The PDK used here is ASAP7 with modified .lib files: the timing, capacitance and power values were changed, while the .lef, .gds and wire RC files are unchanged. All results below are for the modified .lib, and differ from what the original PDK gives.

### src/rtl/beta_pkg.sv
// Shared definitions for the Beta-style core front end: PCSEL encodings,
// default exception/reset vectors and the fetch sequencer state encoding.
package beta_pkg;

    localparam logic [31:0] DEF_RESET_VECTOR = 32'h8000_0000;
    localparam logic [31:0] DEF_ILLOP_VECTOR = 32'h8000_0004;
    localparam logic [31:0] DEF_XADR_VECTOR  = 32'h8000_0008;

    typedef enum logic [2:0] {
        PCSEL_PC4   = 3'd0,
        PCSEL_BR    = 3'd1,
        PCSEL_JMP   = 3'd2,
        PCSEL_ILLOP = 3'd3,
        PCSEL_XADR  = 3'd4
    } pcsel_e;

    typedef enum logic [1:0] {
        FS_RST   = 2'd0,
        FS_FETCH = 2'd1,
        FS_EXEC  = 2'd2
    } fetch_state_e;

endpackage

### src/rtl/irq_sync.sv
// Interrupt request synchronizer plus sticky pending flag with clear.
// Macro PC_FETCH_IRQ_SYNC_EN: when defined, an extra metastability flop sits
// in front of the pending flag; otherwise irq_in must be synchronous to clk.
module irq_sync (
    input  logic clk,
    input  logic reset_n,
    input  logic irq_in,
    input  logic clr,
    output logic pending
);

    logic set_req;

`ifdef PC_FETCH_IRQ_SYNC_EN
    logic meta;

    // First synchronizer stage; the pending flag acts as the second stage.
    always_ff @(posedge clk) begin
        if (!reset_n) meta <= 1'b0;
        else          meta <= irq_in;
    end

    assign set_req = meta;
`else
    assign set_req = irq_in;
`endif

    // Pending latch: clear on the interrupt-taking commit wins over a new set.
    always_ff @(posedge clk) begin
        if (!reset_n)     pending <= 1'b0;
        else if (clr)     pending <= 1'b0;
        else if (set_req) pending <= 1'b1;
    end

endmodule

### src/rtl/pc_fetch_unit.sv
// Program counter and instruction fetch sequencer (RST/FETCH/EXEC).
// Computes the next PC from PCSEL with supervisor-bit protection, fetches over
// a req/ack port and holds OPCODE, PC and IRQ stable through EXEC.
// Macro PC_FETCH_IRQ_SYNC_EN selects the two-flop IRQ_IN synchronizer.
module pc_fetch_unit
    import beta_pkg::*;
#(
    parameter logic [31:0] RESET_VECTOR = DEF_RESET_VECTOR,
    parameter logic [31:0] ILLOP_VECTOR = DEF_ILLOP_VECTOR,
    parameter logic [31:0] XADR_VECTOR  = DEF_XADR_VECTOR
) (
    input  logic        CLK,
    input  logic        RESET_N,
    input  logic [2:0]  PCSEL,
    input  logic [31:0] JT,
    input  logic        EXEC_DONE,
    input  logic        IMEM_ACK,
    input  logic [31:0] IMEM_RDATA,
    input  logic        IRQ_IN,
    output logic        IMEM_REQ,
    output logic [31:0] IMEM_ADDR,
    output logic [31:0] INSTR,
    output logic [5:0]  OPCODE,
    output logic        INSTR_VALID,
    output logic [31:0] PC,
    output logic [31:0] PC_PLUS4,
    output logic        pc_31,
    output logic        IRQ
);

    fetch_state_e state;
    logic [31:0]  pc_q;
    logic [31:0]  instr_q;
    logic         req_q;
    logic         valid_q;
    logic         irq_q;
    logic         irq_pending;
    logic         commit;
    logic         irq_clr;
    logic [31:0]  pc_inc;
    logic [31:0]  br_target;
    logic [31:0]  pc_next;
    logic         unused_jt;

    assign unused_jt = ^JT[1:0];
    assign commit    = (state == FS_EXEC) && EXEC_DONE;
    assign irq_clr   = commit && (PCSEL == PCSEL_XADR);
    assign pc_inc    = pc_q + 32'd4;
    assign br_target = pc_inc + {{14{instr_q[15]}}, instr_q[15:0], 2'b00};

    irq_sync u_irq_sync (
        .clk     (CLK),
        .reset_n (RESET_N),
        .irq_in  (IRQ_IN),
        .clr     (irq_clr),
        .pending (irq_pending)
    );

    // Next-PC selection; branch and JMP may never set the supervisor bit from user mode.
    always_comb begin
        pc_next = ILLOP_VECTOR;
        case (PCSEL)
            PCSEL_PC4:  pc_next = pc_inc;
            PCSEL_BR:   pc_next = {pc_q[31], br_target[30:0]};
            PCSEL_JMP:  pc_next = {pc_q[31] & JT[31], JT[30:2], 2'b00};
            PCSEL_XADR: pc_next = XADR_VECTOR;
            default:    pc_next = ILLOP_VECTOR;
        endcase
    end

    // Fetch/execute sequencer with registered outputs.
    always_ff @(posedge CLK) begin
        if (!RESET_N) begin
            state   <= FS_RST;
            pc_q    <= RESET_VECTOR;
            instr_q <= '0;
            req_q   <= 1'b0;
            valid_q <= 1'b0;
            irq_q   <= 1'b0;
        end else begin
            case (state)
                FS_RST: begin
                    state <= FS_FETCH;
                    req_q <= 1'b1;
                end
                FS_FETCH: begin
                    if (IMEM_ACK) begin
                        instr_q <= IMEM_RDATA;
                        req_q   <= 1'b0;
                        valid_q <= 1'b1;
                        irq_q   <= irq_pending & ~pc_q[31];
                        state   <= FS_EXEC;
                    end
                end
                FS_EXEC: begin
                    if (EXEC_DONE) begin
                        pc_q    <= pc_next;
                        req_q   <= 1'b1;
                        valid_q <= 1'b0;
                        irq_q   <= 1'b0;
                        state   <= FS_FETCH;
                    end
                end
                default: begin
                    state <= FS_RST;
                    req_q <= 1'b0;
                end
            endcase
        end
    end

    assign IMEM_REQ    = req_q;
    assign IMEM_ADDR   = pc_q;
    assign INSTR       = instr_q;
    assign OPCODE      = instr_q[31:26];
    assign INSTR_VALID = valid_q;
    assign PC          = pc_q;
    assign PC_PLUS4    = pc_inc;
    assign pc_31       = pc_q[31];
    assign IRQ         = irq_q;

endmodule

### config.mk
export PLATFORM = asap7
export DESIGN_NAME = pc_fetch_unit
export DESIGN_NICKNAME = d
export VERILOG_FILES = /design/src/rtl/beta_pkg.sv /design/src/rtl/irq_sync.sv /design/src/rtl/pc_fetch_unit.sv
export SDC_FILE = /design/constraint.sdc
export NUM_CORES = 1
export LEC_CHECK = 0
export ABC_AREA = 1
export BC_NLDM_LIB_FILES = /design/modified/asap7sc7p5t_AO_RVT_FF_nldm_211120.lib /design/modified/asap7sc7p5t_INVBUF_RVT_FF_nldm_220122.lib /design/modified/asap7sc7p5t_OA_RVT_FF_nldm_211120.lib /design/modified/asap7sc7p5t_SIMPLE_RVT_FF_nldm_211120.lib /design/modified/asap7sc7p5t_SEQ_RVT_FF_nldm_220123.lib
export BUFFER_PORTS_ARGS = -buffer_cell BUFx2_ASAP7_75t_R
export CORE_AREA = 1 1 13.8 16.5
export CORNER = BC
export DETAILED_ROUTE_END_ITERATION = 8
export DIE_AREA = 0 0 14.8 17.5
export HOLD_SLACK_MARGIN = 6.0
export PLACE_DENSITY = 0.91
export SYNTH_ARGS = -nofsm -noshare
export SYNTH_HDL_FRONTEND = slang
export SYNTH_SLANG_ARGS = --single-unit
### constraint.sdc
# times in ps, capacitances in fF
create_clock -name CLK -period 310 [get_ports CLK]
set_input_delay 93 -clock CLK [delete_from_list [all_inputs] [get_ports CLK]]
set_output_delay 93 -clock CLK [all_outputs]
set_load 5 [all_outputs]
### asap7_excerpts/config.mk
# Excerpt of asap7/config.mk
# A value set with ?= is a default, which the design's own settings replace.
export DONT_USE_CELLS          = *x1p*_ASAP7* *xp*_ASAP7*
export DONT_USE_CELLS          += SDF* ICG*
export IO_PLACER_H             ?= M4
export IO_PLACER_V             ?= M5
export MIN_ROUTING_LAYER       ?= M2
export MIN_CLK_ROUTING_LAYER   ?= M4
export MAX_ROUTING_LAYER       ?= M7
### asap7_excerpts/tech.lef
# Excerpt of asap7/lef/asap7_tech_1x_201209.lef
LAYER M1
  TYPE ROUTING ;
  DIRECTION VERTICAL ;
  PITCH 0.036 ;
  WIDTH 0.018 ;
END M1
LAYER M2
  TYPE ROUTING ;
  DIRECTION HORIZONTAL ;
  WIDTH 0.018 ;
  PITCH 0.045 0.036 ;
END M2
LAYER M3
  TYPE ROUTING ;
  DIRECTION VERTICAL ;
  PITCH 0.036 ;
  WIDTH 0.018 ;
END M3
LAYER M4
  TYPE ROUTING ;
  DIRECTION HORIZONTAL ;
  PITCH 0.048 ;
  WIDTH 0.024 ;
END M4
LAYER M5
  TYPE ROUTING ;
  DIRECTION VERTICAL ;
  PITCH 0.048 ;
  WIDTH 0.024 ;
END M5
LAYER M6
  TYPE ROUTING ;
  DIRECTION HORIZONTAL ;
  PITCH 0.064 ;
  WIDTH 0.032 ;
END M6
LAYER M7
  TYPE ROUTING ;
  DIRECTION VERTICAL ;
  PITCH 0.064 ;
  WIDTH 0.032 ;
  TYPE ROUTING ;
  DIRECTION VERTICAL ;
END M7
# Excerpt of asap7/lef/asap7sc7p5t_28_R_1x_220121a.lef
SITE asap7sc7p5t
  CLASS CORE ;
  SIZE 0.054 BY 0.270 ;
END asap7sc7p5t
### asap7_excerpts/setRC.tcl
# Excerpt of asap7/setRC.tcl
# Resistance in kohm and capacitance in fF, per um of wire. Final timing uses extracted values instead.
set_layer_rc -layer M2 -resistance 4.62311E-02 -capacitance 1.84542E-01
set_layer_rc -layer M3 -resistance 3.63251E-02 -capacitance 1.53955E-01
set_layer_rc -layer M4 -resistance 2.03083E-02 -capacitance 1.89434E-01
set_layer_rc -layer M5 -resistance 1.93005E-02 -capacitance 1.71593E-01
set_layer_rc -layer M6 -resistance 1.18619E-02 -capacitance 1.76146E-01
set_layer_rc -layer M7 -resistance 1.25311E-02 -capacitance 1.47030E-01
set_wire_rc -signal -resistance 3.23151E-02 -capacitance 1.73323E-01
set_wire_rc -clock -resistance 5.13971E-02 -capacitance 1.44549E-01
### asap7_excerpts/modified/cells.lib
/* Modified .lib (not the original ASAP7 values) */
/* An excerpt, not the whole library; the values are the modified ones that the flow read. Cells:
   for some kinds of gate, the type with the most instances after synthesis of run 1. It also covers
   part of the worst setup path after synthesis of run 1. Some of that path's arcs have their delay
   table, with only the index points near the path's slews and loads. Where several tables fit an
   arc's edges, the slowest sets its delay; tables that set no delay on this path are left out.
   Further tables are examples, with their first few index points only. Units and nominal
   conditions, the same in each file, are given once. Everything else is left out. */
/* /design/modified/asap7sc7p5t_AO_RVT_FF_nldm_211120.lib (modified) */
library (asap7sc7p5t_AO_RVT_FF_nldm_211120) {
  delay_model : table_lookup;
  capacitive_load_unit (1,ff);
  leakage_power_unit : "1pW";
  time_unit : "1ps";
  voltage_unit : "1V";
  nom_voltage : 0.77;
  lu_table_template (delay_template_7x7_x1) {
    variable_1 : input_net_transition;
    variable_2 : total_output_net_capacitance;
  }
  cell (AO221x1_ASAP7_75t_R) {
    area : 0.1458;
    leakage_power () {
      value : 79.1868;
    }
    pin (Y) {
      direction : output;
      function : "(A1 * A2) + (B1 * B2) + (C)";
    }
    pin (A1) {
      direction : input;
      capacitance : 0.713181;
    }
    pin (A2) {
      direction : input;
      capacitance : 0.666688;
    }
    pin (B1) {
      direction : input;
      capacitance : 0.775792;
    }
    pin (B2) {
      direction : input;
      capacitance : 0.731117;
    }
    pin (C) {
      direction : input;
      capacitance : 0.7268;
    }
  }
  cell (AOI21x1_ASAP7_75t_R) {
    area : 0.11664;
    pin (Y) {
      direction : output;
      function : "(!A1 * !B) + (!A2 * !B)";
      timing () {
        related_pin : "A2";
        timing_sense : negative_unate;
        timing_type : combinational;
        cell_fall (delay_template_7x7_x1) {
          index_1 ("10, 20");
          index_2 ("0.72, 1.44, 2.88");
          values ( \
            "6.3748, 7.83155, 10.5366", \
            "7.59644, 9.24315, 12.2433" \
          );
        }
      }
    }
    pin (A1) {
      direction : input;
      capacitance : 1.68611;
    }
    pin (A2) {
      direction : input;
      capacitance : 1.48209;
    }
    pin (B) {
      direction : input;
      capacitance : 1.6886;
    }
  }
}
/* /design/modified/asap7sc7p5t_INVBUF_RVT_FF_nldm_220122.lib (modified) */
library (asap7sc7p5t_INVBUF_RVT_FF_nldm_211120) {
  lu_table_template (delay_template_7x7_x1) {
    variable_1 : input_net_transition;
    variable_2 : total_output_net_capacitance;
  }
  cell (BUFx2_ASAP7_75t_R) {
    area : 0.0729;
    leakage_power () {
      value : 117.421;
    }
    pin (Y) {
      direction : output;
      function : "A";
    }
    pin (A) {
      direction : input;
      capacitance : 0.8194;
    }
  }
  cell (BUFx6f_ASAP7_75t_R) {
    area : 0.1458;
    pin (Y) {
      direction : output;
      function : "A";
      timing () {
        related_pin : "A";
        timing_sense : positive_unate;
        timing_type : combinational;
        cell_fall (delay_template_7x7_x1) {
          index_1 ("10, 20, 40, 80");
          index_2 ("2.88, 5.76, 11.52");
          values ( \
            "13.6324, 15.2838, 18.0999", \
            "16.7694, 18.4464, 21.2109", \
            "21.2718, 23.0418, 25.9345", \
            "27.5872, 29.512, 32.623" \
          );
        }
      }
    }
    pin (A) {
      direction : input;
      capacitance : 1.89309;
    }
  }
  cell (INVx1_ASAP7_75t_R) {
    area : 0.04374;
    leakage_power () {
      value : 33.2685;
    }
    pin (Y) {
      direction : output;
      function : "!A";
    }
    pin (A) {
      direction : input;
      capacitance : 0.834134;
    }
  }
  cell (INVx2_ASAP7_75t_R) {
    area : 0.05832;
    pin (Y) {
      direction : output;
      function : "!A";
      timing () {
        related_pin : "A";
        timing_sense : negative_unate;
        timing_type : combinational;
        cell_rise (delay_template_7x7_x1) {
          index_1 ("5, 10");
          index_2 ("1.44, 2.88");
          values ( \
            "3.47272, 4.85294", \
            "4.45699, 6.05578" \
          );
        }
      }
    }
    pin (A) {
      direction : input;
      capacitance : 1.61095;
    }
  }
}
/* /design/modified/asap7sc7p5t_OA_RVT_FF_nldm_211120.lib (modified) */
library (asap7sc7p5t_OA_RVT_FF_nldm_211120) {
  lu_table_template (delay_template_7x7_x1) {
    variable_1 : input_net_transition;
    variable_2 : total_output_net_capacitance;
  }
  power_lut_template (power_template_7x7_x1) {
    variable_1 : input_transition_time;
    variable_2 : total_output_net_capacitance;
  }
  cell (OA21x2_ASAP7_75t_R) {
    area : 0.10206;
    leakage_power () {
      value : 200.084;
    }
    pin (Y) {
      direction : output;
      function : "(A1 * B) + (A2 * B)";
      internal_power () {
        related_pin : "B";
        when : "(!A1 * A2)";
        rise_power (power_template_7x7_x1) {
          index_1 ("5, 10");
          index_2 ("1.44, 2.88, 5.76");
          values ( \
            "0.196779, 0.205885, 0.216033", \
            "0.191432, 0.199934, 0.210621" \
          );
        }
      }
    }
    pin (A1) {
      direction : input;
      capacitance : 0.884251;
    }
    pin (A2) {
      direction : input;
      capacitance : 0.927341;
    }
    pin (B) {
      direction : input;
      capacitance : 0.909939;
    }
  }
  cell (OAI21x1_ASAP7_75t_R) {
    area : 0.11664;
    pin (Y) {
      direction : output;
      function : "(!A1 * !A2) + (!B)";
      timing () {
        related_pin : "A2";
        timing_sense : negative_unate;
        timing_type : combinational;
        cell_fall (delay_template_7x7_x1) {
          index_1 ("5, 10, 20");
          index_2 ("1.44, 2.88");
          values ( \
            "5.41396, 7.48035", \
            "6.12224, 8.19958", \
            "7.20948, 9.48993" \
          );
        }
      }
    }
    pin (A1) {
      direction : input;
      capacitance : 1.77207;
    }
    pin (A2) {
      direction : input;
      capacitance : 1.54286;
    }
    pin (B) {
      direction : input;
      capacitance : 1.97181;
    }
  }
}
/* /design/modified/asap7sc7p5t_SIMPLE_RVT_FF_nldm_211120.lib (modified) */
library (asap7sc7p5t_SIMPLE_RVT_FF_nldm_250407) {
  lu_table_template (delay_template_7x7) {
    variable_1 : input_net_transition;
    variable_2 : total_output_net_capacitance;
  }
  power_lut_template (power_template_7x7) {
    variable_1 : input_transition_time;
    variable_2 : total_output_net_capacitance;
  }
  cell (AND2x2_ASAP7_75t_R) {
    area : 0.08748;
    cell_leakage_power : 117.892;
    leakage_power () {
      value : 117.892;
    }
    pin (Y) {
      direction : output;
      function : "(A * B)";
      timing () {
        related_pin : "A";
        timing_sense : positive_unate;
        timing_type : combinational;
        cell_rise (delay_template_7x7) {
          index_1 ("5, 10");
          index_2 ("1.44, 2.88, 5.76");
          values ( \
            "15.3928, 18.0285, 22.5751", \
            "16.4202, 19.0534, 23.594" \
          );
        }
      }
    }
    pin (A) {
      direction : input;
      capacitance : 0.599459;
    }
    pin (B) {
      direction : input;
      capacitance : 0.611632;
    }
  }
  cell (FAx1_ASAP7_75t_R) {
    area : 0.20412;
    pin (CON) {
      direction : output;
      function : "(!A * !B) + (!A * !CI) + (!B * !CI)";
      timing () {
        related_pin : "CI";
        timing_sense : negative_unate;
        timing_type : combinational;
        when : "(!A * B)";
        cell_rise (delay_template_7x7) {
          index_1 ("5, 10, 20");
          index_2 ("1.44, 2.88");
          values ( \
            "13.0177, 18.6961", \
            "14.1056, 19.8248", \
            "16.4038, 22.1289" \
          );
        }
      }
    }
    pin (SN) {
      direction : output;
      function : "(A * B * !CI) + (A * !B * CI) + (!A * B * CI) + (!A * !B * !CI)";
    }
    pin (A) {
      direction : input;
      capacitance : 1.98198;
    }
    pin (B) {
      direction : input;
      capacitance : 2.17472;
    }
    pin (CI) {
      direction : input;
      capacitance : 1.60175;
    }
  }
  cell (MAJx2_ASAP7_75t_R) {
    area : 0.13122;
    cell_leakage_power : 174.746;
    leakage_power () {
      value : 174.746;
    }
    pin (Y) {
      direction : output;
      function : "(A * B) + (A * C) + (B * C)";
    }
    pin (A) {
      direction : input;
      capacitance : 0.640286;
    }
    pin (B) {
      direction : input;
      capacitance : 1.21318;
    }
    pin (C) {
      direction : input;
      capacitance : 1.04475;
    }
  }
  cell (NAND2x1_ASAP7_75t_R) {
    area : 0.08748;
    cell_leakage_power : 142.394;
    leakage_power () {
      value : 142.394;
    }
    pin (Y) {
      direction : output;
      function : "(!A) + (!B)";
      timing () {
        related_pin : "B";
        timing_sense : negative_unate;
        timing_type : combinational;
        cell_fall (delay_template_7x7) {
          index_1 ("5, 10, 20");
          index_2 ("1.44, 2.88, 5.76, 11.52");
          values ( \
            "4.89113, 7.07942, 11.3967, 19.9756", \
            "5.95467, 8.18914, 12.517, 21.1229", \
            "7.36942, 10.2296, 14.7817, 23.3915" \
          );
        }
      }
      internal_power () {
        related_pin : "B";
        rise_power (power_template_7x7) {
          index_1 ("5, 10");
          index_2 ("0.72, 1.44");
          values ( \
            "0.209784, 0.229361", \
            "0.191335, 0.208321" \
          );
        }
      }
    }
    pin (A) {
      direction : input;
      capacitance : 1.04661;
    }
    pin (B) {
      direction : input;
      capacitance : 1.04813;
    }
  }
  cell (NOR2x1_ASAP7_75t_R) {
    area : 0.08748;
    cell_leakage_power : 82.5712;
    leakage_power () {
      value : 82.5712;
    }
    pin (Y) {
      direction : output;
      function : "(!A * !B)";
      timing () {
        related_pin : "B";
        timing_sense : negative_unate;
        timing_type : combinational;
        cell_fall (delay_template_7x7) {
          index_1 ("10, 20, 40, 80");
          index_2 ("1.44, 2.88");
          values ( \
            "7.07641, 9.81178", \
            "8.91267, 12.176", \
            "11.3232, 15.6058", \
            "14.5399, 20.1697" \
          );
        }
      }
    }
    pin (A) {
      direction : input;
      capacitance : 1.51432;
    }
    pin (B) {
      direction : input;
      capacitance : 1.53482;
    }
  }
  cell (OR2x2_ASAP7_75t_R) {
    area : 0.08748;
    cell_leakage_power : 106.799;
    leakage_power () {
      value : 106.799;
    }
    pin (Y) {
      direction : output;
      function : "(A) + (B)";
      timing () {
        related_pin : "B";
        timing_sense : positive_unate;
        timing_type : combinational;
        cell_fall (delay_template_7x7) {
          index_1 ("10, 20");
          index_2 ("1.44, 2.88");
          values ( \
            "11.6924, 13.3104", \
            "13.6916, 15.3006" \
          );
        }
      }
    }
    pin (A) {
      direction : input;
      capacitance : 0.556895;
    }
    pin (B) {
      direction : input;
      capacitance : 0.554881;
    }
  }
  cell (TIELOx1_ASAP7_75t_R) {
    area : 0.04374;
    cell_leakage_power : 2.35452;
    leakage_power () {
      value : 2.35452;
    }
    pin (L) {
      direction : output;
      function : "0";
    }
  }
  cell (XOR2x1_ASAP7_75t_R) {
    area : 0.17496;
    pin (Y) {
      direction : output;
      function : "(A * !B) + (!A * B)";
      timing () {
        related_pin : "A";
        timing_sense : positive_unate;
        timing_type : combinational;
        when : "!B";
        cell_fall (delay_template_7x7) {
          index_1 ("5, 10, 20");
          index_2 ("1.44, 2.88");
          values ( \
            "15.9792, 18.145", \
            "16.9993, 19.1732", \
            "19.0197, 21.1917" \
          );
        }
      }
    }
    pin (A) {
      direction : input;
      capacitance : 1.73446;
    }
    pin (B) {
      direction : input;
      capacitance : 1.73086;
    }
  }
  cell (XOR2x2_ASAP7_75t_R) {
    area : 0.16038;
    cell_leakage_power : 212.922;
    leakage_power () {
      value : 212.922;
    }
    pin (Y) {
      direction : output;
      function : "(A * !B) + (!A * B)";
    }
    pin (A) {
      direction : input;
      capacitance : 1.01574;
    }
    pin (B) {
      direction : input;
      capacitance : 1.10337;
    }
  }
}
/* /design/modified/asap7sc7p5t_SEQ_RVT_FF_nldm_220123.lib (modified) */
library (asap7sc7p5t_SEQ_RVT_FF_nldm_220123) {
  lu_table_template (delay_template_7x7) {
    variable_1 : input_net_transition;
    variable_2 : total_output_net_capacitance;
  }
  power_lut_template (passive_power_template_7x1) {
    variable_1 : input_transition_time;
  }
  cell (DFFHQNx1_ASAP7_75t_R) {
    area : 0.2916;
    leakage_power () {
      value : 132.614;
    }
    pin (QN) {
      direction : output;
      function : "IQN";
      timing () {
        related_pin : "CLK";
        timing_sense : non_unate;
        timing_type : rising_edge;
        cell_fall (delay_template_7x7) {
          index_1 ("5, 10");
          index_2 ("5.76, 11.52");
          values ( \
            "38.3234, 49.5544", \
            "39.485, 50.7048" \
          );
        }
      }
    }
    pin (CLK) {
      direction : input;
      capacitance : 0.673393;
      internal_power () {
        when : "(!D * !QN)";
        fall_power (passive_power_template_7x1) {
          index_1 ("5, 10");
          values ( \
            "0.394167, 0.390985" \
          );
        }
      }
    }
    pin (D) {
      direction : input;
      capacitance : 0.801542;
    }
    ff (IQN,IQNN) {
      clocked_on : "CLK";
      next_state : "!D";
    }
  }
}
# results with the modified .lib
# Yosys cells after proc, flatten, opt, wreduce, memory -nomap -nowiden
# Index checks and enable logic that the tools add are counted.
[word_totals] latch_bits=0 reg_bits=70 inputBits=72 mem_bits_rw=0 mem_bits_ro=0 memories=0
[classes] add_sub_neg=2 order_cmp=0 shift=0 mux=12 div_mod_pow=0 multipliers=0 n_bitwise=5 n_eq_ne=7 reduce_logical=11
[ops] cell="one-hot mux 32 bit (4 select lines)" count=1
[ops] cell="adder 32 x 3 -> 32 bit (second input constant)" count=1
[ops] cell="adder 31 bit" count=1
[ops] cell="one-hot mux 2 bit (3 select lines)" count=1
[ops] cell="AND reduction 2 bit" count=3
[ops] cell="AND reduction 3 bit" count=2
[ops] cell="two-way mux 1 bit" count=5
[ops] cell="two-way mux 2 bit" count=2
[ops] cell="!= test 2 bit (second input constant)" count=2
[ops] cell="one-hot mux 1 bit (2 select lines)" count=2
[ops] cell="== test 3 x 1 -> 1 bit (second input constant)" count=1
[ops] cell="== test 3 x 2 -> 1 bit (second input constant)" count=1
[ops] cell="== test 3 bit (second input constant)" count=1
[ops] cell="logical NOT 3 bit" count=1
[ops] cell="NOT 1 bit" count=3
[ops] cell="one-hot mux 1 bit (3 select lines)" count=1
[ops] cell="AND 1 bit" count=2
[ops] cell="== test 2 x 1 -> 1 bit (second input constant)" count=1
[ops] cell="== test 2 bit (second input constant)" count=1
[ops] cell="logical AND 1 bit" count=2
[ops] cell="logical NOT 2 bit" count=1
[ops] cell="nonzero test 2 bit" count=1
[ops] cell="OR reduction 2 bit" count=1

# Longest topological paths before layout
# Gate-level depths: netlist of run 1.
[logic_depth] word_depth=4 depth_mapped=21

# Hierarchy
# Synthesis of run 1 repeated with hierarchy kept, for this count alone.
[hier_totals] cells_unflattened=1028 hier_area_um2=108.723
[modules_own_cells] module="pc_fetch_unit" area_each_um2=107.936 seq_area_each_um2=19.246 instances=1 cells_per_inst=1022
[modules_own_cells] module="irq_sync" area_each_um2=0.787 seq_area_each_um2=0.292 instances=1 cells_per_inst=6

# Worst setup path after synthesis of run 1
# OpenSTA, ideal clock, no wires.
[synth_timing] path_type="reg-to-reg" startpoint="register pc_q[2] (netlist: IMEM_ADDR[2])" endpoint="register pc_q[21] (netlist: IMEM_ADDR[21])" synth_period_minus_slack_ps=271.4 arrival_time_ps=260.2 path_buffers=1 stages_incl_launch_ff=20 setup_time_ps=11.2 slack_ps=38.6 path_cell_list="DFFHQNx1 > BUFx6f > INVx1 > NOR2x1 > MAJx2 > FAx1 > INVx1 > NAND3x1 > AOI21x1 > NAND2x1 > NAND2x1 > NAND2x1 > NAND2x1 > INVx1 > NOR2x1 > OR2x2 > XOR2x1 > NOR2x1 > OAI21x1 > INVx2"
[synth_between] elab_chain_len=3
[synth_lines] element="start, declared" line_no="pc_fetch_unit.sv:32" rtl="logic [31:0] pc_q;"
[synth_lines] element="start signal, assigned" line_no="pc_fetch_unit.sv:97" rtl="pc_q <= pc_next;"
[synth_lines] element="adder 32 x 3 -> 32 bit *" line_no="pc_fetch_unit.sv:48" rtl="assign pc_inc = pc_q + 32'd4;"
[synth_lines] element="adder 31 bit" line_no="pc_fetch_unit.sv:49" rtl="assign br_target = pc_inc + {{14{instr_q[15]}}, instr_q[15:0], 2'b00};"
[synth_lines] element="one-hot mux 32 bit (4 select lines) *" line_no="pc_fetch_unit.sv:62" rtl="case (PCSEL)"
# Mark *: on every way between the ends. The rest lies on a longest branch, timed or not.
# A chain may end at the register's enable or synchronous reset.

# Worst setup path after layout of run 1
[layout_timing] startpoint="register pc_q[5] (netlist: IMEM_ADDR[5])" endpoint="output PC_PLUS4[31]"
[layout_between] elab_chain_len=1
[layout_lines] element="adder 32 x 3 -> 32 bit" line_no="pc_fetch_unit.sv:48"
[layout_lines] element="end, declared" line_no="pc_fetch_unit.sv:26" rtl="output logic [31:0] PC_PLUS4,"
# No other way between the ends.

# Use of the excerpt's cells after synthesis of run 1
[synth_cells_by_type] lib_cell="NAND2x1" count=195 area_um2=17.059
[synth_cells_by_type] lib_cell="INVx1" count=183 area_um2=8.004
[synth_cells_by_type] lib_cell="OA21x2" count=118 area_um2=12.043
[synth_cells_by_type] lib_cell="BUFx2" count=74 area_um2=5.395
[synth_cells_by_type] lib_cell="DFFHQNx1" count=67 area_um2=19.537
[synth_cells_by_type] lib_cell="NOR2x1" count=60 area_um2=5.249
[synth_cells_by_type] lib_cell="OAI21x1" count=55 area_um2=6.415
[synth_cells_by_type] lib_cell="AO221x1" count=33 area_um2=4.811
[synth_cells_by_type] lib_cell="OR2x2" count=30 area_um2=2.624
[synth_cells_by_type] lib_cell="AOI21x1" count=15 area_um2=1.750
[synth_cells_by_type] lib_cell="INVx2" count=8 area_um2=0.467
[synth_cells_by_type] lib_cell="XOR2x2" count=7 area_um2=1.123
[synth_cells_by_type] lib_cell="MAJx2" count=7 area_um2=0.919
[synth_cells_by_type] lib_cell="AND2x2" count=5 area_um2=0.437
[synth_cells_by_type] lib_cell="BUFx6f" count=3 area_um2=0.437
[synth_cells_by_type] lib_cell="FAx1" count=1 area_um2=0.204
[synth_cells_by_type] lib_cell="XOR2x1" count=1 area_um2=0.175
[synth_cells_by_type] lib_cell="TIELOx1" count=1 area_um2=0.044
[synth_cells_by_type] lib_cell="types not in the excerpt (14)" count=148 area_um2=20.397
[synth_cells_by_type] lib_cell="all cells" count=1011 area_um2=107.090

# Cell delays on the worst setup path before layout of run 1
# OpenSTA, ideal clock, no wires.
[synth_launch] path_type="reg-to-reg" launch_clk_at_ps=0.0
[synth_path_arcs] lib_cell="DFFHQNx1" arc="CLK->QN" edge_in_out="rise->fall" input_transition_ps=0.0 load_cap_fF=6.89 arc_delay_ps=39.4 t_out_ps=39.4
[synth_path_arcs] lib_cell="BUFx6f" arc="A->Y" edge_in_out="fall->fall" input_transition_ps=33.0 load_cap_fF=9.18 arc_delay_ps=23.1 t_out_ps=62.5
[synth_path_arcs] lib_cell="INVx1" arc="A->Y" edge_in_out="fall->rise" input_transition_ps=12.3 load_cap_fF=9.33 arc_delay_ps=21.5 t_out_ps=84.0
[synth_path_arcs] lib_cell="NOR2x1" arc="B->Y" edge_in_out="rise->fall" input_transition_ps=40.4 load_cap_fF=1.88 arc_delay_ps=12.7 t_out_ps=96.7
[synth_path_arcs] lib_cell="MAJx2" arc="C->Y" edge_in_out="fall->fall" input_transition_ps=14.7 load_cap_fF=2.98 arc_delay_ps=18.5 t_out_ps=115.2
[synth_path_arcs] lib_cell="FAx1" arc="CI->CON" edge_in_out="fall->rise" input_transition_ps=9.6 load_cap_fF=1.68 arc_delay_ps=15.0 t_out_ps=130.1
[synth_path_arcs] lib_cell="INVx1" arc="A->Y" edge_in_out="rise->fall" input_transition_ps=28.3 load_cap_fF=1.25 arc_delay_ps=7.5 t_out_ps=137.6
[synth_path_arcs] lib_cell="NAND3x1" arc="C->Y" edge_in_out="fall->rise" input_transition_ps=9.1 load_cap_fF=2.53 arc_delay_ps=12.8 t_out_ps=150.4
[synth_path_arcs] lib_cell="AOI21x1" arc="A2->Y" edge_in_out="rise->fall" input_transition_ps=18.6 load_cap_fF=2.81 arc_delay_ps=11.8 t_out_ps=162.2
[synth_path_arcs] lib_cell="NAND2x1" arc="B->Y" edge_in_out="fall->rise" input_transition_ps=16.8 load_cap_fF=2.09 arc_delay_ps=10.3 t_out_ps=172.5
[synth_path_arcs] lib_cell="NAND2x1" arc="B->Y" edge_in_out="rise->fall" input_transition_ps=13.3 load_cap_fF=4.53 arc_delay_ps=11.4 t_out_ps=183.9
[synth_path_arcs] lib_cell="NAND2x1" arc="B->Y" edge_in_out="fall->rise" input_transition_ps=17.6 load_cap_fF=1.05 arc_delay_ps=7.9 t_out_ps=191.8
[synth_path_arcs] lib_cell="NAND2x1" arc="B->Y" edge_in_out="rise->fall" input_transition_ps=9.4 load_cap_fF=1.70 arc_delay_ps=6.2 t_out_ps=198.0
[synth_path_arcs] lib_cell="INVx1" arc="A->Y" edge_in_out="fall->rise" input_transition_ps=8.3 load_cap_fF=2.38 arc_delay_ps=7.6 t_out_ps=205.6
[synth_path_arcs] lib_cell="NOR2x1" arc="B->Y" edge_in_out="rise->fall" input_transition_ps=11.5 load_cap_fF=1.60 arc_delay_ps=7.7 t_out_ps=213.3
[synth_path_arcs] lib_cell="OR2x2" arc="B->Y" edge_in_out="fall->fall" input_transition_ps=10.1 load_cap_fF=1.72 arc_delay_ps=12.0 t_out_ps=225.3
[synth_path_arcs] lib_cell="XOR2x1" arc="A->Y" edge_in_out="fall->fall" input_transition_ps=5.7 load_cap_fF=1.53 arc_delay_ps=16.3 t_out_ps=241.6
[synth_path_arcs] lib_cell="NOR2x1" arc="B->Y" edge_in_out="fall->rise" input_transition_ps=13.8 load_cap_fF=1.54 arc_delay_ps=8.3 t_out_ps=249.9
[synth_path_arcs] lib_cell="OAI21x1" arc="A2->Y" edge_in_out="rise->fall" input_transition_ps=13.3 load_cap_fF=1.61 arc_delay_ps=6.7 t_out_ps=256.6
[synth_path_arcs] lib_cell="INVx2" arc="A->Y" edge_in_out="fall->rise" input_transition_ps=8.9 load_cap_fF=0.80 arc_delay_ps=3.6 t_out_ps=260.1
[synth_path_end] arrival_time_ps=260.1 required_ps=298.8 slack_ps=38.6

# results with the modified .lib
==> flow_metrics.env, run 1 <==
export IMPL_outcome="finished clean"
export IMPL_nets=1273
export IMPL_area_growth_synth_to_final_pct=19.2
export IMPL_grt_overflow=0
export IMPL_vias_per_cell=7.16
export IMPL_fmax_ghz=3.24
export IMPL_p_clk_frac=0.320
export IMPL_start_util=0.546
export IMPL_cp_required_ps=217
export IMPL_fin_crit_sh=0.996
export IMPL_rsz0062_at_grt="true"
export IMPL_hold_viol=0
export IMPL_path_cells="NOR2x2 > NAND3x2 > NOR2x2 > NAND3x2 > OR4x1 > XOR2x2 > BUFx6f"
export IMPL_setup_worst_path_class="register to output port"
export IMPL_clk_path_buf_depth=2
export IMPL_crit_start="IMEM_ADDR[5]"
export IMPL_leakage_nw=129
export IMPL_r2r_cells=19
export IMPL_clock_sinks=67
export IMPL_dieHeight_um=17.5
export IMPL_core_area_sq_um=196
export IMPL_diodes=0
export IMPL_portBuffers=201
export IMPL_vias=9443
export IMPL_fin_util=0.651
export IMPL_cts_htree_levels=3
export IMPL_cts_buffers=9
export IMPL_cts_tree="done"
export IMPL_ys_flop_type="DFFHQNx1"
export IMPL_crit_cells=7
export IMPL_max_stage_delay_ps=43
export IMPL_power_density_mw_per_mm2=5840
export IMPL_placed_area_sq_um=121
export IMPL_startpoint_type="register"
export IMPL_ys_ff_latch=67
export IMPL_first_pass_iters=4
export IMPL_cpLargestDelayFamily="simple AND/OR/NAND/NOR gates"
export IMPL_max_vdd_ir_drop_uv=2420
export IMPL_drt_iter0_drc=198
export IMPL_worst_slew_pin_slew_ps=144
export IMPL_cp_max_fo=7
export IMPL_cpMaxStageDelayCell="DFFHQNx2"
export IMPL_worst_path_buf_inv=1
export IMPL_slew_violations=0
export IMPL_syn_inst=1011
export IMPL_drc_errors=0
export IMPL_layout_drive_gt1_share=0.432
export IMPL_async_flop_share=0
export IMPL_postSynthAreaPerCell_sq_um=0.106
export IMPL_power_switching_uw=427
export IMPL_synth_area_sq_um=107
export IMPL_top_layer_used="M7"
export IMPL_rr_endpoint="IMEM_ADDR[21]"
export IMPL_netlist_top_cells_count="195 x NAND2x1, 183 x INVx1, 118 x OA21x2, 74 x BUFx2, 67 x DFFHQNx1"
export IMPL_dieArea_sq_um=259
export IMPL_root_buffer="BUFx4"
export IMPL_fin_cells=1319
export IMPL_hpwl_um=2170
export IMPL_m2_length_um=846
export IMPL_ios=210
export IMPL_max_slew_margin_rel=0.552
export IMPL_synth_top_area_frac=0.182
export IMPL_n_fill_cell=866
export IMPL_crit_arrival_ps=216
export IMPL_synth_warnings=1
export IMPL_hold_class="register to register"
export IMPL_clk_latency_ps=56
export IMPL_grt_max_degree=36
export IMPL_wl_um=2870
export IMPL_seq_area_frac_synth=0.182
export IMPL_yosysMostFrequentCell="NAND2x1"
export IMPL_endpoint_kind="output port"
export IMPL_combPwrFrac=0.402
export IMPL_wl_m3_um=1510
export IMPL_post_synth_top_area_cell="DFFHQNx1"
export IMPL_stdcell_area_sq_um=128
export IMPL_ys_types=32
export IMPL_place_gp_congestion=0.620
export IMPL_placed_cells=1266
export IMPL_grt_pass1_vias=9037
export IMPL_post_drt_wl_per_cell_um=2.18
export IMPL_skew_ps=4.34
export IMPL_fp_dieW_um=14.8
export IMPL_grt_pass1_wl_um=4310
export IMPL_setup_viol=0
export IMPL_r2r_slack_ps=30
export IMPL_ant_nets=0
export IMPL_rows=57
export IMPL_r2r_start="IMEM_ADDR[2]"
export IMPL_seq_power_share=0.278
export IMPL_fin_crit_ps=309
export IMPL_endpoint="PC_PLUS4[31]"
export IMPL_max_cap_violations=0
export IMPL_p_int_uw=318
export IMPL_ys_top_cells_by_area="DFFHQNx1 18%, NAND2x1 16%, OA21x2 11%"
export IMPL_power_switching_fraction=0.573
export IMPL_tns_ps=0
export IMPL_wl_m4_um=380
export IMPL_grt_usage=0.131
export IMPL_clkSlewWorstSetupHoldPaths_ps=25
==> registers in the layout, indices dropped and copies added, names as in the netlist <==
signal,cells
INSTR,32
IMEM_ADDR,30
IMEM_REQ,1
INSTR_VALID,1
IRQ,1
state,1
u_irq_sync.pending,1
==> cell type report <==
cell class | instances | area [sq um] | share of cell area
clock inverters | 7 | 1.11 | 0.00868
clock buffers | 9 | 0.919 | 0.00720
inverters | 191 | 8.49 | 0.0665
tie cells | 6 | 0.262 | 0.00206
multi-input cells | 674 | 74.2 | 0.581
repair buffers | 251 | 19.6 | 0.153
flip-flops and latches | 67 | 19.8 | 0.155
well taps | 114 | 3.32 | 0.0260
==> metrics by stage <==
stage / power [mW] / hold WS [ps] / worst slack [ps]
2_1_floorplan: 0.452 / 37.2 / 38.6
3_5_place_dp: 0.505 / 34.5 / 25.2
5_1_grt: 0.767 / 36.4 / -4.81
3_3_place_gp: 0.501 / 34.5 / 26.2
4_1_cts: 0.740 / 35.3 / 0.204
6_report: 0.745 / 35.3 / 1.31
==> layout by cell type (no fill, tap or decap), types with 2 or more instances in the layout <==
cell and instances:
DFFHQNx2 19, INVx3 2, AO221x1 33, NOR3x1 3, NAND2x1 184, OR3x1 6
BUFx3 55, XOR2x2 7, TIELOx1 6, OR2x2 29, OAI21x1 55, BUFx4 9
AND2x2 5, NOR2x1 55, NAND3x1 48, INVx1 182, AO32x1 3, NOR2x2 12
OR4x1 11, BUFx6f 6, INVx2 9, BUFx2 189, AND3x1 4, DFFHQNx1 48
MAJx2 7, OA21x2 118, INVx6 2, AOI21x1 15, NAND3x2 7, NAND2x2 34
OA211x2 2, AO21x1 29
==> power by group through the flow <==
stage	registers (mW)	clock network (mW)	logic [mW]
after floorplan	0.212	0	0.240
after global placement	0.214	0	0.287
after detailed placement	0.214	0	0.290
after CTS	0.206	0.238	0.295
after global routing	0.208	0.249	0.310
final	0.207	0.238	0.300
==> per-layer routing <==
metal	track usage	vias to the layer above
M1	-	3562
M2	0.260	4943
M3	0.294	765
M4	0.0420	169
M5	0.0374	2
M6	0	2
M7	0	-
==> how the worst min path moves through the flow <==
stage	start	endpoint	slack [ps]	cells after the start
final	INSTR[16]	INSTR[16]	35	2
after global routing	INSTR[16]	INSTR[16]	36	2
after CTS	INSTR[16]	INSTR[16]	35	2
after detailed placement	INSTR[16]	INSTR[16]	35	2
after global placement	INSTR[20]	INSTR[20]	35	2
after floorplan	u_irq_sync.pending	u_irq_sync.pending	37	2
==> worst min-delay path: cells and delay by family, from the launching register on <==
| family | cells | cell delay, ps |
|---|---|---|
| buffers and inverters | 1 | 5 |
| flip-flops | 1 | 29 |
| AO/OA/AOI/OAI | 1 | 12 |
==> logic make-up after synthesis <==
family	count (synthesis)	share of synthesized area
and+or+nand+nor	402	0.396
buffers and inverters	269	0.134
AOI/OAI and AO/OA	256	0.265
DFF	67	0.182
xor gates and xnor gates	8	0.0121
adders and majority gates	8	0.0105
other	1	0.000408
==> repair_timing <==
action / 4_1_cts / 5_1_grt
resized for setup: 31 / 23
setup buffers: 19 / 18
hold endpoints to repair: 0 / 0
hold buffers: 0 / 0
pin swaps: 8 / 19
setup endpoints to repair: 18 / 15
Note: power is estimated with default switching activity, not from simulation.
==> run 2, diff against run 1 <==
--- a/config.mk
+++ b/config.mk
@@ -5,15 +5,15 @@
 export SDC_FILE = /design/constraint.sdc
 export NUM_CORES = 1
 export LEC_CHECK = 0
-export ABC_AREA = 1
 export BC_NLDM_LIB_FILES = /design/modified/asap7sc7p5t_AO_RVT_FF_nldm_211120.lib /design/modified/asap7sc7p5t_INVBUF_RVT_FF_nldm_220122.lib /design/modified/asap7sc7p5t_OA_RVT_FF_nldm_211120.lib /design/modified/asap7sc7p5t_SIMPLE_RVT_FF_nldm_211120.lib /design/modified/asap7sc7p5t_SEQ_RVT_FF_nldm_220123.lib
 export BUFFER_PORTS_ARGS = -buffer_cell BUFx2_ASAP7_75t_R
-export CORE_AREA = 1 1 13.8 16.5
+export CORE_AREA = 1 1 13.5 16.2
 export CORNER = BC
+export CTS_CLUSTER_SIZE = 10
 export DETAILED_ROUTE_END_ITERATION = 8
-export DIE_AREA = 0 0 14.8 17.5
+export DIE_AREA = 0 0 14.5 17.2
 export HOLD_SLACK_MARGIN = 6.0
-export PLACE_DENSITY = 0.91
+export PLACE_DENSITY = 0.9
 export SYNTH_ARGS = -nofsm -noshare
 export SYNTH_HDL_FRONTEND = slang
 export SYNTH_SLANG_ARGS = --single-unit
# results with the modified .lib
==> run 2 against run 1 <==
The run now ends with negative setup slack unresolved. Critical path depth unchanged. Final area down 0.71%. Power up 4.7%. Highest routed layer is now M5. Worst hold slack better by 2.9 ps. Critical path type unchanged. Clock-buffer cell count unchanged. Combinational power about the same.
==> flow_metrics.env, run 2 <==
export IMPL_outcome="finished, violations left"
export IMPL_violations="negative setup slack"
export IMPL_root_buffer="BUFx4"
export IMPL_place_gp_congestion=0.607
export IMPL_post_drt_wl_per_cell_um=2.46
export IMPL_grt_pass1_wl_um=4420
export IMPL_synthSimpleGateAreaFrac=0.251
export IMPL_ys_top_cells_by_area="DFFHQNx1 19%, XNOR2x2 7.3%, BUFx2 6.5%"
export IMPL_area_growth_synth_to_final_pct=26.0
export IMPL_grt_pass1_vias=8981
export IMPL_layout_drive_gt1_share=0.551
export IMPL_max_cap_violations=0
export IMPL_postSynthAreaPerCell_sq_um=0.116
export IMPL_synthAdderAreaFrac=0.00333
export IMPL_multi_input_area_sq_um=70.8
export IMPL_grt_usage=0.137
export IMPL_clkSlewWorstSetupHoldPaths_ps=27
export IMPL_setup_slack_ps=-21.1
export IMPL_path_cells="OR4x2 > NOR3x2 > AND4x2 > NAND3x1 > OR2x2 > XNOR2x2 > BUFx6f"
export IMPL_drc_errors=0
export IMPL_hpwl_um=2140
export IMPL_synth_warnings=1
export IMPL_synth_top_area_frac=0.194
export IMPL_slew_violations=0
export IMPL_fp_dieW_um=14.5
export IMPL_yosysMostFrequentCell="INVx1"
export IMPL_wl_m3_um=1540
export IMPL_largest_reg_flops=32
export IMPL_clk_path_buf_depth=2
export IMPL_cpMaxStageDelayCell="DFFHQNx2"
export IMPL_wl_m4_um=375
export IMPL_worst_slew_pin_slew_ps=121
export IMPL_dpl_worst_slack_ps=-6.05
export IMPL_grt_max_degree=31
export IMPL_crit_arrival_ps=238
export IMPL_grt_overflow=0
export IMPL_vias=9581
export IMPL_nets=1164
export IMPL_setup_worst_path_class="register to output port"
export IMPL_r2r_slack_ps=-18
export IMPL_rsz0062_at_grt="true"
export IMPL_worst_path_buf_inv=1
export IMPL_skew_ps=4.86
export IMPL_placed_cells=1144
export IMPL_power_density_mw_per_mm2=6150
export IMPL_wl_um=2970
export IMPL_rows=56
export IMPL_start_util=0.533
export IMPL_cts_tree="done"
export IMPL_dieHeight_um=17.2
export IMPL_ys_types=48
export IMPL_fin_crit_sh=1.07
export IMPL_ys_ff_latch=67
export IMPL_max_vdd_ir_drop_uv=2810
export IMPL_ys_flop_type="DFFHQNx1"
export IMPL_syn_inst=870
export IMPL_clk_latency_ps=57
export IMPL_leakage_nw=122
export IMPL_hold_class="register to register"
export IMPL_synth_xor_area_frac=0.0877
export IMPL_portBuffers=201
export IMPL_fin_crit_ps=331
export IMPL_drt_iter0_drc=302
export IMPL_cts_buffers=9
export IMPL_most_common_layout_cells="177 x BUFx2, 97 x BUFx3, 88 x INVx1"
export IMPL_core_area_sq_um=189
export IMPL_hold_viol=0
export IMPL_max_stage_delay_ps=38
export IMPL_cp_max_fo=5
export IMPL_endpoint_kind="output port"
export IMPL_n_fill_cell=871
export IMPL_synth_compound_area_share=0.346
export IMPL_synth_comb_area_leader="compound AO/OA/AOI/OAI gates"
export IMPL_first_pass_iters=6
export IMPL_cpLargestDelayFamily="simple AND/OR/NAND/NOR gates"
export IMPL_setup_viol=26
export IMPL_seq_area_sq_um=19.7
export IMPL_max_slew_margin_rel=0.623
export IMPL_async_flop_share=0
export IMPL_fin_cells=1208
export IMPL_clock_sinks=67
export IMPL_netlist_top_cells_count="94 x INVx1, 90 x BUFx2, 67 x DFFHQNx1, 63 x NAND2x1, 62 x AO21x1"
export IMPL_m2_length_um=853
export IMPL_vias_per_cell=7.93
export IMPL_fmax_ghz=3.02
export IMPL_whs_ps=38.2
export IMPL_synth_area_sq_um=101
export IMPL_cts_htree_levels=3
export IMPL_mostFrequentLayoutCell="BUFx2"
export IMPL_startpoint_type="register"
export IMPL_post_synth_top_area_cell="DFFHQNx1"
export IMPL_diodes=0
export IMPL_dieArea_sq_um=249
export IMPL_ios=210
export IMPL_total_power_uw=780
export IMPL_tns_ps=-272
export IMPL_ant_nets=0
export IMPL_cp_required_ps=217
export IMPL_seq_area_frac_synth=0.194
==> run 2: logic make-up after synthesis <==
family	Yosys count
compound gates	281
xor+xnor	55
fa+ha+maj	2
buf+inv	196
flops	67
other cells	1
simple gates	268
==> run 2: path summary, 6_finish.rpt <==
path                        end          start  cells after the start
setup reg to reg  IMEM_ADDR[23]   IMEM_ADDR[3]                     14
hold reg to reg     INSTR_VALID    INSTR_VALID                      2
hold / removal      INSTR_VALID    INSTR_VALID                      2
setup / recovery   PC_PLUS4[31]  IMEM_ADDR[11]                      7
==> run 2: area by class of cell <==
cell class | count | area share
tie cells | 6 | 0.00207
clock buffers | 9 | 0.00725
well taps | 112 | 0.0258
flip-flops and latches | 67 | 0.156
multi-input cells | 606 | 0.558
clock inverters | 7 | 0.0133
repair buffers | 303 | 0.202
inverters | 98 | 0.0360
==> run 2: through the flow <==
step	utilization	cell area [sq um]
3_3_place_gp	0.618	117
5_1_grt	0.672	127
6_report	0.672	127
2_1_floorplan	-	101
3_5_place_dp	0.618	117
4_1_cts	0.660	124
==> run 2: metal layers <==
layer,part of all wire,GRT usage
M5,0.068,0.0602
M2,0.29,0.262
M4,0.13,0.0404
M6,0,0
M3,0.52,0.301
M7,0,0
==> run 2: repair_timing <==
action	CTS	global route
setup endpoints to repair	30	40
cloned	0	0
resized for setup	88	22
setup buffers	30	20
pin swaps	21	21
hold buffers	0	0
==> run 2: worst min-delay path, delay by kind of cell (launching register included) <==
kind,cells,cell delay [ps]
AOI/OAI and AO/OA,1,12
and+or+nand+nor,1,5
DFF,1,32
==> run 2: report_power, final <==
part	internal [mW]	switching (mW)	leakage (nW)
Sequential	0.188	0.0248	10.1
Clock	0.0519	0.214	1.80
Combinational	0.102	0.199	110
==> run 3, diff against run 2 <==
--- a/config.mk
+++ b/config.mk
@@ -7,13 +7,13 @@
 export LEC_CHECK = 0
 export BC_NLDM_LIB_FILES = /design/modified/asap7sc7p5t_AO_RVT_FF_nldm_211120.lib /design/modified/asap7sc7p5t_INVBUF_RVT_FF_nldm_220122.lib /design/modified/asap7sc7p5t_OA_RVT_FF_nldm_211120.lib /design/modified/asap7sc7p5t_SIMPLE_RVT_FF_nldm_211120.lib /design/modified/asap7sc7p5t_SEQ_RVT_FF_nldm_220123.lib
 export BUFFER_PORTS_ARGS = -buffer_cell BUFx2_ASAP7_75t_R
-export CORE_AREA = 1 1 13.5 16.2
+export CORE_AREA = 1 1 19.5 23.3
 export CORNER = BC
 export CTS_CLUSTER_SIZE = 10
 export DETAILED_ROUTE_END_ITERATION = 8
-export DIE_AREA = 0 0 14.5 17.2
+export DIE_AREA = 0 0 20.5 24.3
 export HOLD_SLACK_MARGIN = 6.0
-export PLACE_DENSITY = 0.9
+export PLACE_DENSITY = 0.53
 export SYNTH_ARGS = -nofsm -noshare
 export SYNTH_HDL_FRONTEND = slang
 export SYNTH_SLANG_ARGS = --single-unit
# results with the modified .lib
==> run 3 against run 2 <==
The run still ends with negative setup slack unresolved. Non-clock buffer count up 21. Sequential share of layout area down 0.48 points. Global-route usage down 5.7 points. Setup slack worse by 2.4 ps. Register-to-register slack worse by 2 ps. Die area up 100%. Routed wire length up 12%. Via count down 3.8%. Highest routed layer unchanged. Sequential cell count unchanged. Sequential power about the same. Power up 2.6%. Clock-buffer cell count unchanged. Critical endpoint unchanged.
==> flow_metrics.env, run 3 (same netlist as run 2, synthesis figures left out) <==
export IMPL_grt_max_degree=55
export IMPL_placed_cells=1213
export IMPL_nets=1185
export IMPL_hpwl_um=2620
export IMPL_ios=210
export IMPL_portBuffers=201
export IMPL_crit_arrival_ps=241
export IMPL_power_density_mw_per_mm2=6130
export IMPL_vias=9213
export IMPL_place_gp_congestion=0.575
export IMPL_setup_worst_path_class="register to output port"
export IMPL_wl_m3_um=1660
export IMPL_clk_path_buf_depth=2
export IMPL_total_power_uw=801
export IMPL_startpoint_type="register"
export IMPL_most_common_layout_cells="177 x BUFx2, 112 x BUFx3, 89 x INVx1"
export IMPL_wl_m4_um=287
export IMPL_dpl_worst_slack_ps=-10.3
export IMPL_outcome="finished, violations left"
export IMPL_grt_pass1_wl_um=4830
export IMPL_dieHeight_um=24.3
export IMPL_start_util=0.246
export IMPL_max_vdd_ir_drop_uv=2480
export IMPL_fp_dieW_um=20.5
export IMPL_slew_violations=0
export IMPL_first_pass_iters=4
export IMPL_diodes=0
export IMPL_clk_latency_ps=50
export IMPL_leakage_nw=127
export IMPL_fmax_ghz=3.00
export IMPL_root_buffer="BUFx8"
export IMPL_setup_viol=21
export IMPL_cts_buffers=9
export IMPL_clkSlewWorstSetupHoldPaths_ps=16
export IMPL_vias_per_cell=7.19
export IMPL_cts_htree_levels=3
export IMPL_drc_errors=0
export IMPL_area_growth_synth_to_final_pct=29.8
export IMPL_grt_usage=0.0795
export IMPL_cp_max_fo=4
export IMPL_cts_tree="done"
export IMPL_rows=82
export IMPL_fin_crit_ps=334
export IMPL_setup_slack_ps=-23.5
export IMPL_violations="negative setup slack"
export IMPL_grt_overflow=0
export IMPL_clock_sinks=67
export IMPL_worst_slew_pin_slew_ps=174
export IMPL_hold_class="register to register"
export IMPL_ant_nets=0
export IMPL_endpoint_kind="output port"
export IMPL_fin_cells=1281
export IMPL_rsz0062_at_grt="true"
export IMPL_fin_util=0.319
export IMPL_dieArea_sq_um=498
export IMPL_mostFrequentLayoutCell="BUFx2"
export IMPL_n_fill_cell=2002
export IMPL_skew_ps=5.06
export IMPL_largest_reg_flops=32
export IMPL_core_area_sq_um=409
export IMPL_layout_drive_gt1_share=0.560
export IMPL_grt_pass1_vias=8530
export IMPL_max_slew_margin_rel=0.456
export IMPL_fin_crit_sh=1.08
export IMPL_drt_iter0_drc=214
export IMPL_max_cap_violations=0
export IMPL_post_drt_wl_per_cell_um=2.59
export IMPL_hold_viol=0
export IMPL_m2_length_um=1260
export IMPL_cp_required_ps=217
export IMPL_wl_um=3320
==> run 3: area by class of cell <==
cell class                      count  area, sq um  share of cell area
Multi-Input combinational cell    606         71.0               0.544
Timing Repair Buffer              324         27.8               0.213
Sequential cell                    67         19.7               0.151
Tap cell                          164         4.78              0.0366
Inverter                           98         4.52              0.0346
Clock buffer                        9         1.57              0.0121
Clock inverter                      7        0.948             0.00726
Tie cell                            6        0.262             0.00201
==> run 3: critical path, cell delays in order (launching register included) <==
cell and delay, ps:
DFFHQNx1 34, BUFx3 17, OR5x1 25, NOR2x1 14
AND4x2 39, NAND3x1 10, OR2x2 12, XNOR2x2 20
BUFx6f 15
==> run 3: worst paths after layout <==
check | from | depth (start not counted) | to | slack (ps)
hold / removal | INSTR_VALID | 2 | INSTR_VALID | 38
setup / recovery | IMEM_ADDR[4] | 8 | PC_PLUS4[31] | -24
hold reg to reg | INSTR_VALID | 2 | INSTR_VALID | 38
setup reg to reg | IMEM_ADDR[4] | 15 | IMEM_ADDR[29] | -20
==> run 3: power breakdown <==
group / internal [mW] / leakage [nW] / switching, mW / total (mW)
logic: 0.104 / 114 / 0.201 / 0.305
registers: 0.189 / 9.95 / 0.0243 / 0.213
clock network: 0.0795 / 2.46 / 0.203 / 0.283
total: 0.372 / 127 / 0.428 / 0.801
==> run 3: stage by stage <==
stage                     setup TNS, ps  cell area (sq um)  hold WS (ps)
after floorplan                   -33.9                101          36.2
after global placement            -41.5                120          37.6
after detailed placement          -52.9                120          37.5
after CTS                          -324                128          37.9
after global routing               -469                131          38.8
final                              -286                131          38.0
==> run 3: metal layers <==
layer / track usage / share of wire / up-vias
M3: 0.170 / 0.50 / 550
M5: 0.0208 / 0.032 / 0
M1: - / - / 3542
M6: 0 / 0 / 0
M7: 0 / 0 / -
M4: 0.0249 / 0.086 / 104
M2: 0.169 / 0.38 / 5017
==> run 3: what timing repair did <==
| item | 4_1_cts | 5_1_grt |
|---|---|---|
| hold buffers | 0 | 0 |
| endpoints found under the setup margin | 35 | 39 |
| gates cloned | 0 | 0 |
| pin swaps | 28 | 22 |
| setup buffers | 37 | 18 |
| gates resized for setup | 92 | 21 |
